`src/rtl/fixed_pkg.sv`:
```
// Shared definitions for the fixed-point arithmetic units (multiplier, divider):
// FSM state encoding, counter sizing and width-parameterised saturation limits.
package fixed_pkg;

    // Sequencing states shared by the multiply and divide units
    typedef enum logic [1:0] {
        ST_IDLE = 2'd0,
        ST_CALC = 2'd1,
        ST_DONE = 2'd2
    } fixed_state_e;

    // Saturation constants are produced in a wide container and sliced by the
    // caller. The container holds a 2*DATA_WIDTH magnitude, so DATA_WIDTH <= 64.
    localparam int WIDE_W         = 128;
    localparam int MAX_DATA_WIDTH = 64;

    // Width of a counter that walks 0 .. w-1
    function automatic int cnt_width(input int w);
        return (w > 1) ? $clog2(w) : 1;
    endfunction

    // Largest positive value of a w-bit two's complement number: 2^(w-1)-1
    function automatic logic [WIDE_W-1:0] sat_max_pos(input int w);
        logic [WIDE_W-1:0] one;
        one = 128'd1;
        return (one << (w - 1)) - one;
    endfunction

    // Most negative w-bit value as a bit pattern (0x80..0); numerically this is
    // also the largest magnitude a negative result may carry: 2^(w-1)
    function automatic logic [WIDE_W-1:0] sat_min_neg(input int w);
        logic [WIDE_W-1:0] one;
        one = 128'd1;
        return one << (w - 1);
    endfunction

endpackage

```
`src/rtl/fixed_mul_if.sv`:
```
// Request/response bundle of the fixed-point multiplier. The controller side
// (master) issues start with operands; the unit side (slave) reports ready,
// complete and the saturated product.
interface fixed_mul_if #(
    parameter int DATA_WIDTH = 32
);
    logic                  start;
    logic                  ready;
    logic                  complete;
    logic [DATA_WIDTH-1:0] a;
    logic [DATA_WIDTH-1:0] b;
    logic [DATA_WIDTH-1:0] prod;
    logic                  overflow;

    modport master (
        output start, a, b,
        input  ready, complete, prod, overflow
    );

    modport slave (
        input  start, a, b,
        output ready, complete, prod, overflow
    );
endinterface

```
`src/rtl/fixed_sat.sv`:
```
// Magnitude -> signed conversion with saturation. Takes an unsigned magnitude
// (wider than the result) plus a sign and returns the DATA_WIDTH two's
// complement value, clamped to the representable range, with an overflow flag.
// A zero magnitude always yields +0 regardless of sign.
module fixed_sat
    import fixed_pkg::*;
#(
    parameter int DATA_WIDTH = 32,
    parameter int MAG_WIDTH  = 64
) (
    input  logic [MAG_WIDTH-1:0]  mag_i,
    input  logic                  neg_i,
    output logic [DATA_WIDTH-1:0] val_o,
    output logic                  ovf_o
);
    localparam logic [WIDE_W-1:0] MAX_POS_WIDE = sat_max_pos(DATA_WIDTH);
    localparam logic [WIDE_W-1:0] MIN_NEG_WIDE = sat_min_neg(DATA_WIDTH);

    // Magnitude limits: 2^(W-1)-1 for positive, 2^(W-1) for negative results
    localparam logic [MAG_WIDTH-1:0]  POS_LIM = MAX_POS_WIDE[MAG_WIDTH-1:0];
    localparam logic [MAG_WIDTH-1:0]  NEG_LIM = MIN_NEG_WIDE[MAG_WIDTH-1:0];
    localparam logic [DATA_WIDTH-1:0] MAX_POS = MAX_POS_WIDE[DATA_WIDTH-1:0];
    localparam logic [DATA_WIDTH-1:0] MIN_NEG = MIN_NEG_WIDE[DATA_WIDTH-1:0];

    logic [DATA_WIDTH-1:0] mag_lo_s;

    assign mag_lo_s = mag_i[DATA_WIDTH-1:0];

    // Clamp the magnitude against the sign-dependent limit and apply the sign
    always_comb begin
        val_o = '0;
        ovf_o = 1'b0;
        if (neg_i) begin
            if (mag_i > NEG_LIM) begin
                val_o = MIN_NEG;
                ovf_o = 1'b1;
            end else begin
                // -(2^(W-1)) wraps onto itself, which is the correct pattern
                val_o = '0 - mag_lo_s;
                ovf_o = 1'b0;
            end
        end else begin
            if (mag_i > POS_LIM) begin
                val_o = MAX_POS;
                ovf_o = 1'b1;
            end else begin
                val_o = mag_lo_s;
                ovf_o = 1'b0;
            end
        end
    end
endmodule

```
`src/rtl/fixed_mul.sv`:
```
// Sequential signed fixed-point multiplier. Operands are converted to sign +
// magnitude on capture, multiplied with a radix-2 shift-add datapath (one
// multiplier bit per cycle, LSB first, fixed DATA_WIDTH-cycle latency), then
// the product is rescaled by BIN_POS (truncating the magnitude, i.e. rounding
// toward zero) and saturated into DATA_WIDTH bits.
module fixed_mul
    import fixed_pkg::*;
#(
    parameter int DATA_WIDTH = 32,
    parameter int BIN_POS    = 16
) (
    input  logic        clk,
    input  logic        rst_n,
    fixed_mul_if.slave  bus
);
    localparam int W     = DATA_WIDTH;
    localparam int CNT_W = cnt_width(W);
    localparam logic [CNT_W-1:0] CNT_LAST = CNT_W'(W - 1);

    fixed_state_e     state_q;
    logic [CNT_W-1:0] cnt_q;
    logic             sign_q;
    logic [2*W-1:0]   mcand_q;
    logic [W-1:0]     mplier_q;
    logic [2*W-1:0]   acc_q;
    logic [W-1:0]     prod_q;
    logic             ovf_q;
    logic             ready_q;
    logic             complete_q;

    logic [W-1:0]     mag_a_s;
    logic [W-1:0]     mag_b_s;
    logic [2*W-1:0]   acc_d;
    logic [2*W-1:0]   quot_s;
    logic [W-1:0]     sat_val_s;
    logic             sat_ovf_s;

    // Operand magnitudes; W-bit unsigned so |0x80..0| = 2^(W-1) fits
    always_comb begin
        mag_a_s = bus.a;
        mag_b_s = bus.b;
        if (bus.a[W-1]) begin
            mag_a_s = '0 - bus.a;
        end else begin
            mag_a_s = bus.a;
        end
        if (bus.b[W-1]) begin
            mag_b_s = '0 - bus.b;
        end else begin
            mag_b_s = bus.b;
        end
    end

    // Accumulator after the current multiplier bit has been applied
    always_comb begin
        acc_d = acc_q;
        if (mplier_q[0]) begin
            acc_d = acc_q + mcand_q;
        end else begin
            acc_d = acc_q;
        end
    end

    // Rescale to the fixed-point format; dropping low bits truncates the magnitude
    assign quot_s = acc_d >> BIN_POS;

    fixed_sat #(
        .DATA_WIDTH (W),
        .MAG_WIDTH  (2 * W)
    ) u_sat (
        .mag_i (quot_s),
        .neg_i (sign_q),
        .val_o (sat_val_s),
        .ovf_o (sat_ovf_s)
    );

    // Control FSM with datapath registers and registered handshake outputs
    always_ff @(posedge clk or negedge rst_n) begin
        if (!rst_n) begin
            state_q    <= ST_IDLE;
            cnt_q      <= '0;
            sign_q     <= 1'b0;
            mcand_q    <= '0;
            mplier_q   <= '0;
            acc_q      <= '0;
            prod_q     <= '0;
            ovf_q      <= 1'b0;
            ready_q    <= 1'b1;
            complete_q <= 1'b0;
        end else begin
            case (state_q)
                ST_IDLE: begin
                    if (bus.start) begin
                        sign_q   <= bus.a[W-1] ^ bus.b[W-1];
                        mcand_q  <= {{W{1'b0}}, mag_a_s};
                        mplier_q <= mag_b_s;
                        acc_q    <= '0;
                        cnt_q    <= '0;
                        ready_q  <= 1'b0;
                        state_q  <= ST_CALC;
                    end else begin
                        state_q  <= ST_IDLE;
                    end
                end
                ST_CALC: begin
                    // Zero operands still run all W steps so latency is fixed
                    acc_q    <= acc_d;
                    mcand_q  <= mcand_q << 1;
                    mplier_q <= mplier_q >> 1;
                    if (cnt_q == CNT_LAST) begin
                        prod_q     <= sat_val_s;
                        ovf_q      <= sat_ovf_s;
                        complete_q <= 1'b1;
                        state_q    <= ST_DONE;
                    end else begin
                        cnt_q      <= cnt_q + {{(CNT_W-1){1'b0}}, 1'b1};
                    end
                end
                ST_DONE: begin
                    // Hold the result until start is released; never restart here
                    if (!bus.start) begin
                        complete_q <= 1'b0;
                        ready_q    <= 1'b1;
                        state_q    <= ST_IDLE;
                    end else begin
                        state_q    <= ST_DONE;
                    end
                end
                default: begin
                    complete_q <= 1'b0;
                    ready_q    <= 1'b1;
                    state_q    <= ST_IDLE;
                end
            endcase
        end
    end

    assign bus.ready    = ready_q;
    assign bus.complete = complete_q;
    assign bus.prod     = prod_q;
    assign bus.overflow = ovf_q;

endmodule

```
`src/flat_wrapper.sv`:
```
// flat-port wrapper written by rule: the top's interface ports become plain ports
module fixed_mul_flat import fixed_pkg::*;
#(
    parameter int DATA_WIDTH = 32,
    parameter int BIN_POS    = 16
)
  (clk, rst_n, bus_start, bus_a, bus_b, bus_ready, bus_complete, bus_prod, bus_overflow);
  fixed_mul_if #(.DATA_WIDTH(DATA_WIDTH)) bus_i ();
  input  logic clk;
  input  logic rst_n;
  input wire logic [$bits(bus_i.start)-1:0] bus_start;
  input wire logic [$bits(bus_i.a)-1:0] bus_a;
  input wire logic [$bits(bus_i.b)-1:0] bus_b;
  output wire logic [$bits(bus_i.ready)-1:0] bus_ready;
  output wire logic [$bits(bus_i.complete)-1:0] bus_complete;
  output wire logic [$bits(bus_i.prod)-1:0] bus_prod;
  output wire logic [$bits(bus_i.overflow)-1:0] bus_overflow;
  assign bus_i.start = bus_start;
  assign bus_i.a = bus_a;
  assign bus_i.b = bus_b;
  assign bus_ready = bus_i.ready;
  assign bus_complete = bus_i.complete;
  assign bus_prod = bus_i.prod;
  assign bus_overflow = bus_i.overflow;
  fixed_mul #(.DATA_WIDTH(DATA_WIDTH), .BIN_POS(BIN_POS)) u_core (.clk(clk), .rst_n(rst_n), .bus(bus_i));
endmodule
```
`config.mk`:
```
export PLATFORM = ihp-sg13g2
export DESIGN_NAME = fixed_mul_flat
export DESIGN_NICKNAME = d
export VERILOG_FILES = /design/src/rtl/fixed_pkg.sv /design/src/rtl/fixed_mul_if.sv /design/src/rtl/fixed_sat.sv /design/src/rtl/fixed_mul.sv /design/src/flat_wrapper.sv
export SDC_FILE = /design/constraint.sdc
export NUM_CORES = 1
export LEC_CHECK = 0
export BUFFER_PORTS_ARGS = -buffer_cell sg13g2_buf_2
export CORE_MARGIN = 24
export CORE_UTILIZATION = 25
export CTS_CLUSTER_DIAMETER = 80
export CTS_CLUSTER_SIZE = 5
export DETAILED_ROUTE_END_ITERATION = 16
export PLACE_DENSITY = 0.41
export SYNTH_ARGS = -nofsm -noshare
export SYNTH_HDL_FRONTEND = slang
export SYNTH_HIERARCHICAL = 1
export SYNTH_SLANG_ARGS = --single-unit
```
`constraint.sdc`:
```
create_clock -name clk -period 6.56 [get_ports clk]
set_input_delay 0.656 -clock clk [delete_from_list [all_inputs] [get_ports clk]]
set_output_delay 0.656 -clock clk [all_outputs]
set_load 0.01 [all_outputs]
```
### Yosys cells after proc, flatten, opt, wreduce, memory -nomap -nowiden

Index checks and enable logic that the tools add are counted.

| storage, ports and cells | value |
|---|---|
| register bits after elaboration | 203 |
| logic and storage cells | 66 |
| output and inout bits | 35 |
| bits of input ports | 67 |

| operators by class | value |
|---|---|
| add/sub/neg operators | 5 |
| mux-type cells | 28 |
| eq/ne operators | 8 |
| order comparisons | 2 |
| bitwise gates (word level) | 3 |
| reduce and logical (&&, ||, !) cells | 9 |

Operators by type and width:

| kind | count |
|---|---|
| $pmux 64 s2 | 2 |
| $mux 32 | 6 |
| $mux 64 | 3 |
| $sub 1x32->32 const A | 3 |
| $add 64x64->64 | 1 |
| $pmux 32 s2 | 1 |
| $gt 48x31->1 const B | 1 |
| $gt 48x32->1 const B | 1 |
| $reduce_and 3->1 | 4 |
| $mux 5 | 2 |
| $pmux 5 s2 | 1 |
| $mux 1 | 8 |
| $ne 2x2->1 const B | 3 |
| $pmux 1 s3 | 2 |
| $pmux 2 s3 | 1 |
| $reduce_and 2->1 | 3 |
| $add 5x1->5 const B | 1 |
| $eq 5x5->1 const B | 1 |
| $mux 2 | 2 |
| $ne 2x1->1 const B | 2 |
| $eq 2x1->1 const B | 1 |
| $eq 2x2->1 const B | 1 |
| $logic_not 2->1 | 1 |
| $not 1->1 | 2 |
| 2 further kinds | 2 |

### Logic depth before layout (Yosys ltp)

Gate-level depths: netlist (run 1).

| logic depth | value |
|---|---|
| word-level depth | 5 |
| mapped depth | 28 |
| mapped depth without buffers | 22 |

### By module

The synthesis (run 1) kept the hierarchy.

By module, submodules not included:

| module | instances | seq. area each (um^2) | cells an instance | area an instance (um^2) |
|---|---|---|---|---|
| fixed_mul | 1 | 9944.7 | 1817 | 25721.6 |
| fixed_sat | 1 | 0.0 | 216 | 2298.8 |

### Worst setup path before layout (run 1)

No wires, ideal clock.

| timing path | value |
|---|---|
| path type | register to register |
| start point | reg u_core.mcand_q[24] |
| end point | reg u_core.prod_q[22], in the netlist u_core/bus.prod[22] |
| library setup time | 0.119 ns |
| clock period less this slack | 3.480 ns |
| cell stages (with the launch flop) | 28 |
| arrival time | 3.361 ns |
| path slack | 3.080 ns |
| data required time | 6.441 ns |
| path buffers | 5 |
| cell sequence | dfrbpq_1 -> buf_2 -> and2_1 -> buf_2 -> nor4_1 -> nand3_1 -> or4_1 -> buf_2 -> nor2_1 -> and2_1 -> a221oi_1 -> o21ai_1 -> a221oi_1 -> buf_2 -> o21ai_1 -> a21oi_2 -> a221oi_1 -> nor3_2 -> xnor2_1 -> nand2_2 -> xnor2_1 -> nor4_1 -> nand4_1 -> o21ai_1 -> buf_1 -> o21ai_1 -> nor4_1 -> mux2_1 |

| between the ends | value |
|---|---|
| word-level cells in the longest chain between the ends | 5 |
| elaborated cells between the ends (all ways) | 8 |
| classes of those cells | 2 x add/sub; 2 x order compare; 4 x mux |

RTL lines:

| element | RTL line | RTL |
|---|---|---|
| start: declaration | fixed_mul.sv:23 | `logic [2*W-1:0] mcand_q;` |
| start signal: assignment | fixed_mul.sv:95 | `mcand_q <= {{W{1'b0}}, mag_a_s};` |
| start signal: assignment | fixed_mul.sv:108 | `mcand_q <= mcand_q << 1;` |
| $add 64x64->64 (*) | fixed_mul.sv:58 | `acc_d = acc_q + mcand_q;` |
| $mux 64 (*) | fixed_mul.sv:57 | `if (mplier_q[0]) begin` |
| net u_core.acc_d[57] | fixed_mul.sv:33 | `logic [2*W-1:0] acc_d;` |
| $gt 48x31->1 or $gt 48x32->1 (tied branches) | fixed_sat.sv:43, fixed_sat.sv:34 |  |
| $mux 32 (on tied branches) | fixed_sat.sv:43, fixed_sat.sv:34 |  |
| $mux 32 (*) | fixed_sat.sv:33 | `if (neg_i) begin` |
| net u_core.sat_val_s[22] | fixed_mul.sv:35 | `logic [W-1:0] sat_val_s;` |
| end signal: assignment | fixed_mul.sv:111 | `prod_q <= sat_val_s;` |
| end: declaration | fixed_mul.sv:26 | `logic [W-1:0] prod_q;` |

The timed path passes the listed nets; every way through them passes the cells marked *. The select of a mux whose other input is x is not followed.
A chain may end at the register's enable or synchronous reset.

### Final worst setup path (run 1)

| timing path | value |
|---|---|
| start point | reg u_core.mcand_q[1] |
| end point | reg u_core.prod_q[14], in the netlist u_core/bus.prod[14] |

The elaborated chain is that of the path after synthesis.

==> metrics.cfg, run 1 <==
[status]
status=complete, no violations

[logic_synthesis]
synth_area_per_cell_sq_um=13.8
synthFlopType=dfrbpq_1
synth_seq_cells=203
synth_cells=2033
synth_warnings=5
ys_types=36
ys_seq_area_share_pct=35.5
netlist_area_sq_um=28000

[power_and_ir_drop]
power.density_nw_per_um2=243
leakage_nw=5100
p_total_w=0.00749
ir_worst_vdd_v=0.00539

[grt]
grt_pass1_vias=14300
track_usage_pct=5.58
grt_overflow=0
antenna_found_initial=0
grt_max_degree=9
grt_pass1_wl_mm=98.5

[timing]
drv_fanout=0
finalCritPeriodShare_pct=75.8
setup_viol=0
tns_ps=0
min_period_ps=4970
max_freq_ghz=0.201
slew_headroom_pct=77.4
rsz0062_at_grt=false
worst_slew_pin_slew_ps=568
fin_skew_ps=10.8
hold_slack_ps=291
hold_viol_final=0
slew_violations=0

[worst_setup_path]
crit_path_start=u_core/mcand_q[1]
cp_data_arrival_time_ps=5140
worstSetupStartpointType=flop
worst_r2r_startpoint=u_core/mcand_q[1]
critical_path_class=reg -> reg
endpoint_kind=flop
cp_max_fo=8
critPathRequiredTime_ps=6720

[layout]
fin_nets=2177
seqCellArea_sq_um=9940
antennaDiodeCount=0
multi_input_area_sq_um=15200
num-fill-cells=7530
area_delta_synth_final_pct=10.1
drive_above_1_share_pct=9.58

[floorplanning]
coreArea_sq_um=110000
die_area_sq_um=147000
ioPinCount=102
die_x_um=383
nWellTaps=0
initial_core_util_pct=25.5
placementRows=87
die_h_um=383

[cts]
cts.htree.levels=3
clk_latency_ps=280
clk_pin_slew_ps=20
cts.sinks=203
postCtsHoldBufs=0
clock_path_buffers=3
cts_buffers=53
cts_tree=built
cts_resized=0
clock-root-buffer=buf_16
postCtsSetupRepairBufs=0

[drt]
drt_pass1_iterations=4
wl_per_cell_um=29.8
wirelength_mm=63.2
ant_nets=0
vias=13700
drcViolationCount=0
first_iter_violations=589
vias_per_cell=6.46

[placed_design]
hpwlAfterDp_mm=49.7
portBuffers=101
gp_congestion=0.510

[min_path]
hp-class=reg -> reg
worstHoldStart=u_core/acc_q[13]

[run]
max_cap_violations=0

==> path summary, 6_finish.rpt <==
kind / to / slack (ps) / cells after the start
min in group asynchronous: u_core/mplier_q[24] / 560 / 1
setup reg to reg: u_core/bus.prod[14] / 1590 / 24
hold / removal: u_core/acc_q[13] / 290 / 1
max in group asynchronous: u_core/mcand_q[45] / 4650 / 6
hold reg to reg: u_core/acc_q[13] / 290 / 1
setup / recovery: u_core/bus.prod[14] / 1590 / 24
==> critical path, stage by stage (launching register included) <==
cell	delay, ps
dfrbpq_1	230
a22oi_1	110
nand4_1	170
nand3_1	130
nand4_1	180
a221oi_1	280
o21ai_1	150
a221oi_1	410
o21ai_1	230
a221oi_1	300
o21ai_1	170
a21oi_2	150
a21oi_2	80
o21ai_1	110
xnor2_1	120
nand2_2	90
xnor2_1	110
nor4_1	310
nand4_1	330
o21ai_1	410
buf_1	260
buf_1	230
o21ai_1	100
nor3_2	90
mux2_1	110
==> layer usage <==
metal,global-route usage (%),routed length [um]
Metal3,9.83,30200
Metal5,0,0
Metal4,0.0427,1140
Metal2,12.7,31900
==> power by group <==
part           total [W]  switching [W]  internal, W
Sequential       0.00281       0.000397      0.00241
Clock            0.00182       0.000513      0.00130
Combinational    0.00286        0.00173      0.00113
Total            0.00749        0.00264      0.00485
==> cells in the final DEF, fill, tap and decap left out, types with 18 or more instances in the layout <==
cell type	n
buf_1	160
nor2_1	123
buf_2	101
or3_1	18
mux2_1	39
nor3_2	22
a21o_1	55
xnor2_1	140
xor2_1	79
o21ai_1	215
a221oi_1	42
nand2_1	175
nor3_1	53
or2_1	31
nand4_1	25
nand2b_1	27
nor4_1	32
buf_16	57
a21oi_1	99
nand3_1	37
dfrbpq_1	203
inv_1	142
and2_1	41
a22oi_1	128
==> state kept, by name (all words and copies together) (netlist names) <==
| name | cells |
|---|---|
| u_core/acc_q | 64 |
| u_core/bus.overflow | 1 |
| u_core/cnt_q | 5 |
| u_core/sign_q | 1 |
| u_core/state_q | 2 |
| u_core/bus.complete | 1 |
| u_core/bus.ready | 1 |
| u_core/mplier_q | 32 |
| u_core/mcand_q | 64 |
| u_core/bus.prod | 32 |
==> cell usage after synthesis, types with 39 or more instances <==
master	n	area share, %
a21oi_1	99	3.2
a22oi_1	128	5.0
a21o_1	55	2.5
buf_1	194	5.0
o21ai_1	215	7.0
xnor2_1	140	7.3
nor3_1	53	1.7
nand2_1	175	4.5
a221oi_1	42	2.2
xor2_1	79	4.1
dfrbpq_1	203	35
mux2_1	39	2.5
buf_2	44	1.4
inv_1	141	2.7
and2_1	41	1.3
nor2_1	123	3.2
==> cell families after synthesis <==
family / share of synthesized area, %
mux: 2.53
other cells: 0.0259
simple gates: 20.5
compound gates: 20.0
buf+inv: 10.1
xor+xnor: 11.3
flops: 35.5
==> metrics by stage <==
step | cell area (sq um) | instances | setup WS (ps) | utilization (%)
floorplan | 28100 | 2048 | 3080 | -
global placement | 28100 | 2055 | 1760 | 25.6
detailed placement | 28100 | 2055 | 1620 | 25.6
CTS | 30800 | 2119 | 1590 | 28.0
global route | 30800 | 2119 | 1120 | 28.0
finish | 30800 | 2119 | 1590 | 28.0
==> layout make-up <==
cell class	count	share of cell area (%)
flip-flops and latches	203	32.2
tie cells	16	0.376
clock inverters	3	0.0647
repair buffers	261	6.74
clock buffers	61	8.69
inverters	141	2.49
multi-input cells	1434	49.4
Power figures use the tool's default switching activity.
==> inputs of run 2 (changes only) <==
Clock period 6.56 ns to 4.7 ns, I/O delays scaled along.
==> metrics.cfg, run 2 (synthesis gave the netlist of run 1 again) <==
[timing]
min_period_ps=4190  ; -782 ps
setup_viol=0  ; unchanged
worst_slew_pin_slew_ps=489  ; -78.4 ps
hold_viol_final=0  ; unchanged
slew_violations=0  ; unchanged
drv_fanout=0  ; unchanged
finalCritPeriodShare_pct=89.1  ; +13 points
max_freq_ghz=0.239  ; +19%
slew_headroom_pct=80.5  ; +3.1 points
rsz0062_at_grt=true
fin_skew_ps=6.53  ; -4.29 ps

[worst_setup_path]
cp_data_arrival_time_ps=4350  ; -790 ps
endpoint_kind=flop
worstSetupStartpointType=flop
cp_max_fo=8  ; unchanged
critical_path_class=reg -> reg
critPathRequiredTime_ps=4860  ; -1860 ps

[drt]
drt_pass1_iterations=5  ; +1
vias=13600  ; -0.51%
drcViolationCount=0  ; unchanged
wirelength_mm=62.0  ; -1.9%
wl_per_cell_um=28.9  ; -2.9%
vias_per_cell=6.36  ; -1.6%
ant_nets=0  ; unchanged
first_iter_violations=605  ; +2.7%

[min_path]
hp-class=reg -> reg

[power_and_ir_drop]
power.density_nw_per_um2=336  ; +38%
power_frac_clock_pct=24.1  ; -0.2 points
ir_worst_vdd_v=0.0110  ; +110%
p_int_w=0.00677  ; +40%
seq_power_share_pct=37.6  ; about the same
netSwitchingFraction_pct=35.0  ; -0.18 points
p_total_w=0.0104  ; +39%
leakage_nw=5070  ; -0.49%
comb_power_share_pct=38.3  ; about the same
p_sw_w=0.00365  ; +38%

[cts]
clk_pin_slew_ps=20  ; about the same
clock_path_buffers=3  ; unchanged
cts.htree.levels=3  ; unchanged
cts.sinks=203  ; unchanged
clock-root-buffer=buf_16
cts_tree=built
cts_buffers=52  ; -1.9%
clk_latency_ps=280  ; about the same

[status]
status=complete, no violations

[floorplanning]
ioPinCount=102  ; unchanged
die_area_sq_um=147000  ; unchanged
die_x_um=383  ; unchanged
nWellTaps=0  ; unchanged
die_h_um=383  ; unchanged
coreArea_sq_um=110000  ; unchanged
initial_core_util_pct=25.5  ; unchanged
placementRows=87  ; unchanged

[placed_design]
dpl_cell_area_sq_um=28300  ; +0.51%
hpwlAfterDp_mm=49.1  ; -1.2%
gp_congestion=0.511  ; about the same
portBuffers=101  ; unchanged
place_inst=2073  ; +0.88%

[grt]
grt_pass1_wl_mm=96.4  ; -2.0%
antenna_found_initial=0  ; unchanged
track_usage_pct=5.45  ; -0.13 points
grt_pass1_vias=14300  ; +0.25%
grt_max_degree=9  ; unchanged
grt_overflow=0  ; unchanged

[layout]
antennaDiodeCount=0  ; unchanged
area_delta_synth_final_pct=10.6
fin_area_sq_um=31000  ; +0.52%
fin_nets=2199  ; +1.0%
final_cells=2142  ; +1.1%
final_common_cell=o21ai_1
utilization_pct=28.2  ; +0.15 points
top_regs=u_core/acc_q: 64 flops, u_core/mcand_q: 64 flops
final_cell_mix=o21ai_1, dfrbpq_1, buf_1, nand2_1, inv_1
drive_above_1_share_pct=9.66  ; +0.084 points

[run]
max_cap_violations=0  ; unchanged

## run 2: area by class of cell
type                       instances  area [sq um]
tie                               16           116
sequential                       203          9940
fill                            7569         79000
multi-input combinational       1434         15300
inverter                         141           767
clock buffer                      59          2630
timing repair buffer             284          2270
clock inverter                     5          29.0
## run 2: power groups by stage
stage | logic, W | registers, W | clock network (W)
detailed placement | 0.00402 | 0.00395 | 0
finish | 0.00400 | 0.00392 | 0.00251
CTS | 0.00403 | 0.00393 | 0.00254
global route | 0.00452 | 0.00402 | 0.00261
global placement | 0.00398 | 0.00394 | 0
floorplan | 0.00347 | 0.00349 | 0
## run 2: per-layer routing
metal / wire length [um] / part of all wire, % / vias to the layer above / track usage, %
Metal3: 29700 / 48 / 102 / 9.71
Metal5: 0 / 0 / - / 0
Metal4: 482 / 0.78 / 0 / 0
Metal2: 31800 / 51 / 6267 / 12.3
Metal1: - / - / 7248 / -
## run 2: path summary, 6_finish.rpt
kind | slack (ps) | depth (start not counted) | endpoint | start
min | 290 | 2 | u_core/mplier_q[18] | u_core/mplier_q[19]
max in group asynchronous | 3100 | 6 | u_core/mcand_q[50] | rst_n
max | 510 | 24 | u_core/bus.prod[5] | u_core/mcand_q[18]
min reg2reg | 290 | 2 | u_core/mplier_q[18] | u_core/mplier_q[19]
min in group asynchronous | 430 | 1 | u_core/mplier_q[22] | rst_n
max reg2reg | 510 | 24 | u_core/bus.prod[5] | u_core/mcand_q[18]
## run 2: worst max-delay path, cell delays in order, from the launching register on
cell and delay (ps):
dfrbpq_1 270, xnor2_1 200, nor4_1 110, a221oi_1 230, o21ai_1 150, nand4_1 70, nand3_1 250, a21oi_1 200
nand2_1 110, a21oi_1 150, nand2_1 90, o21ai_1 80, a21oi_1 130, o21ai_1 120, xnor2_1 120, nand2_1 110
xnor2_1 230, nor4_2 220, nand4_1 230, nor3_2 220, a21oi_2 140, buf_1 200, buf_1 210, nor3_2 120
mux2_1 110
## run 2: through the flow
step           TNS [ps]  hold slack, ps  setup slack, ps
3_5_place_dp          0             286              230
5_1_grt            -131             307            -23.8
6_report              0             294              510
4_1_cts               0             292              209
3_3_place_gp          0             289              242
2_1_floorplan         0             260             1220
## run 2: timing repair
action / CTS / global route
hold buffers: 0 / 0
setup buffers: 0 / 5
setup endpoints to repair: 0 / 30
resized for setup: 0 / 1
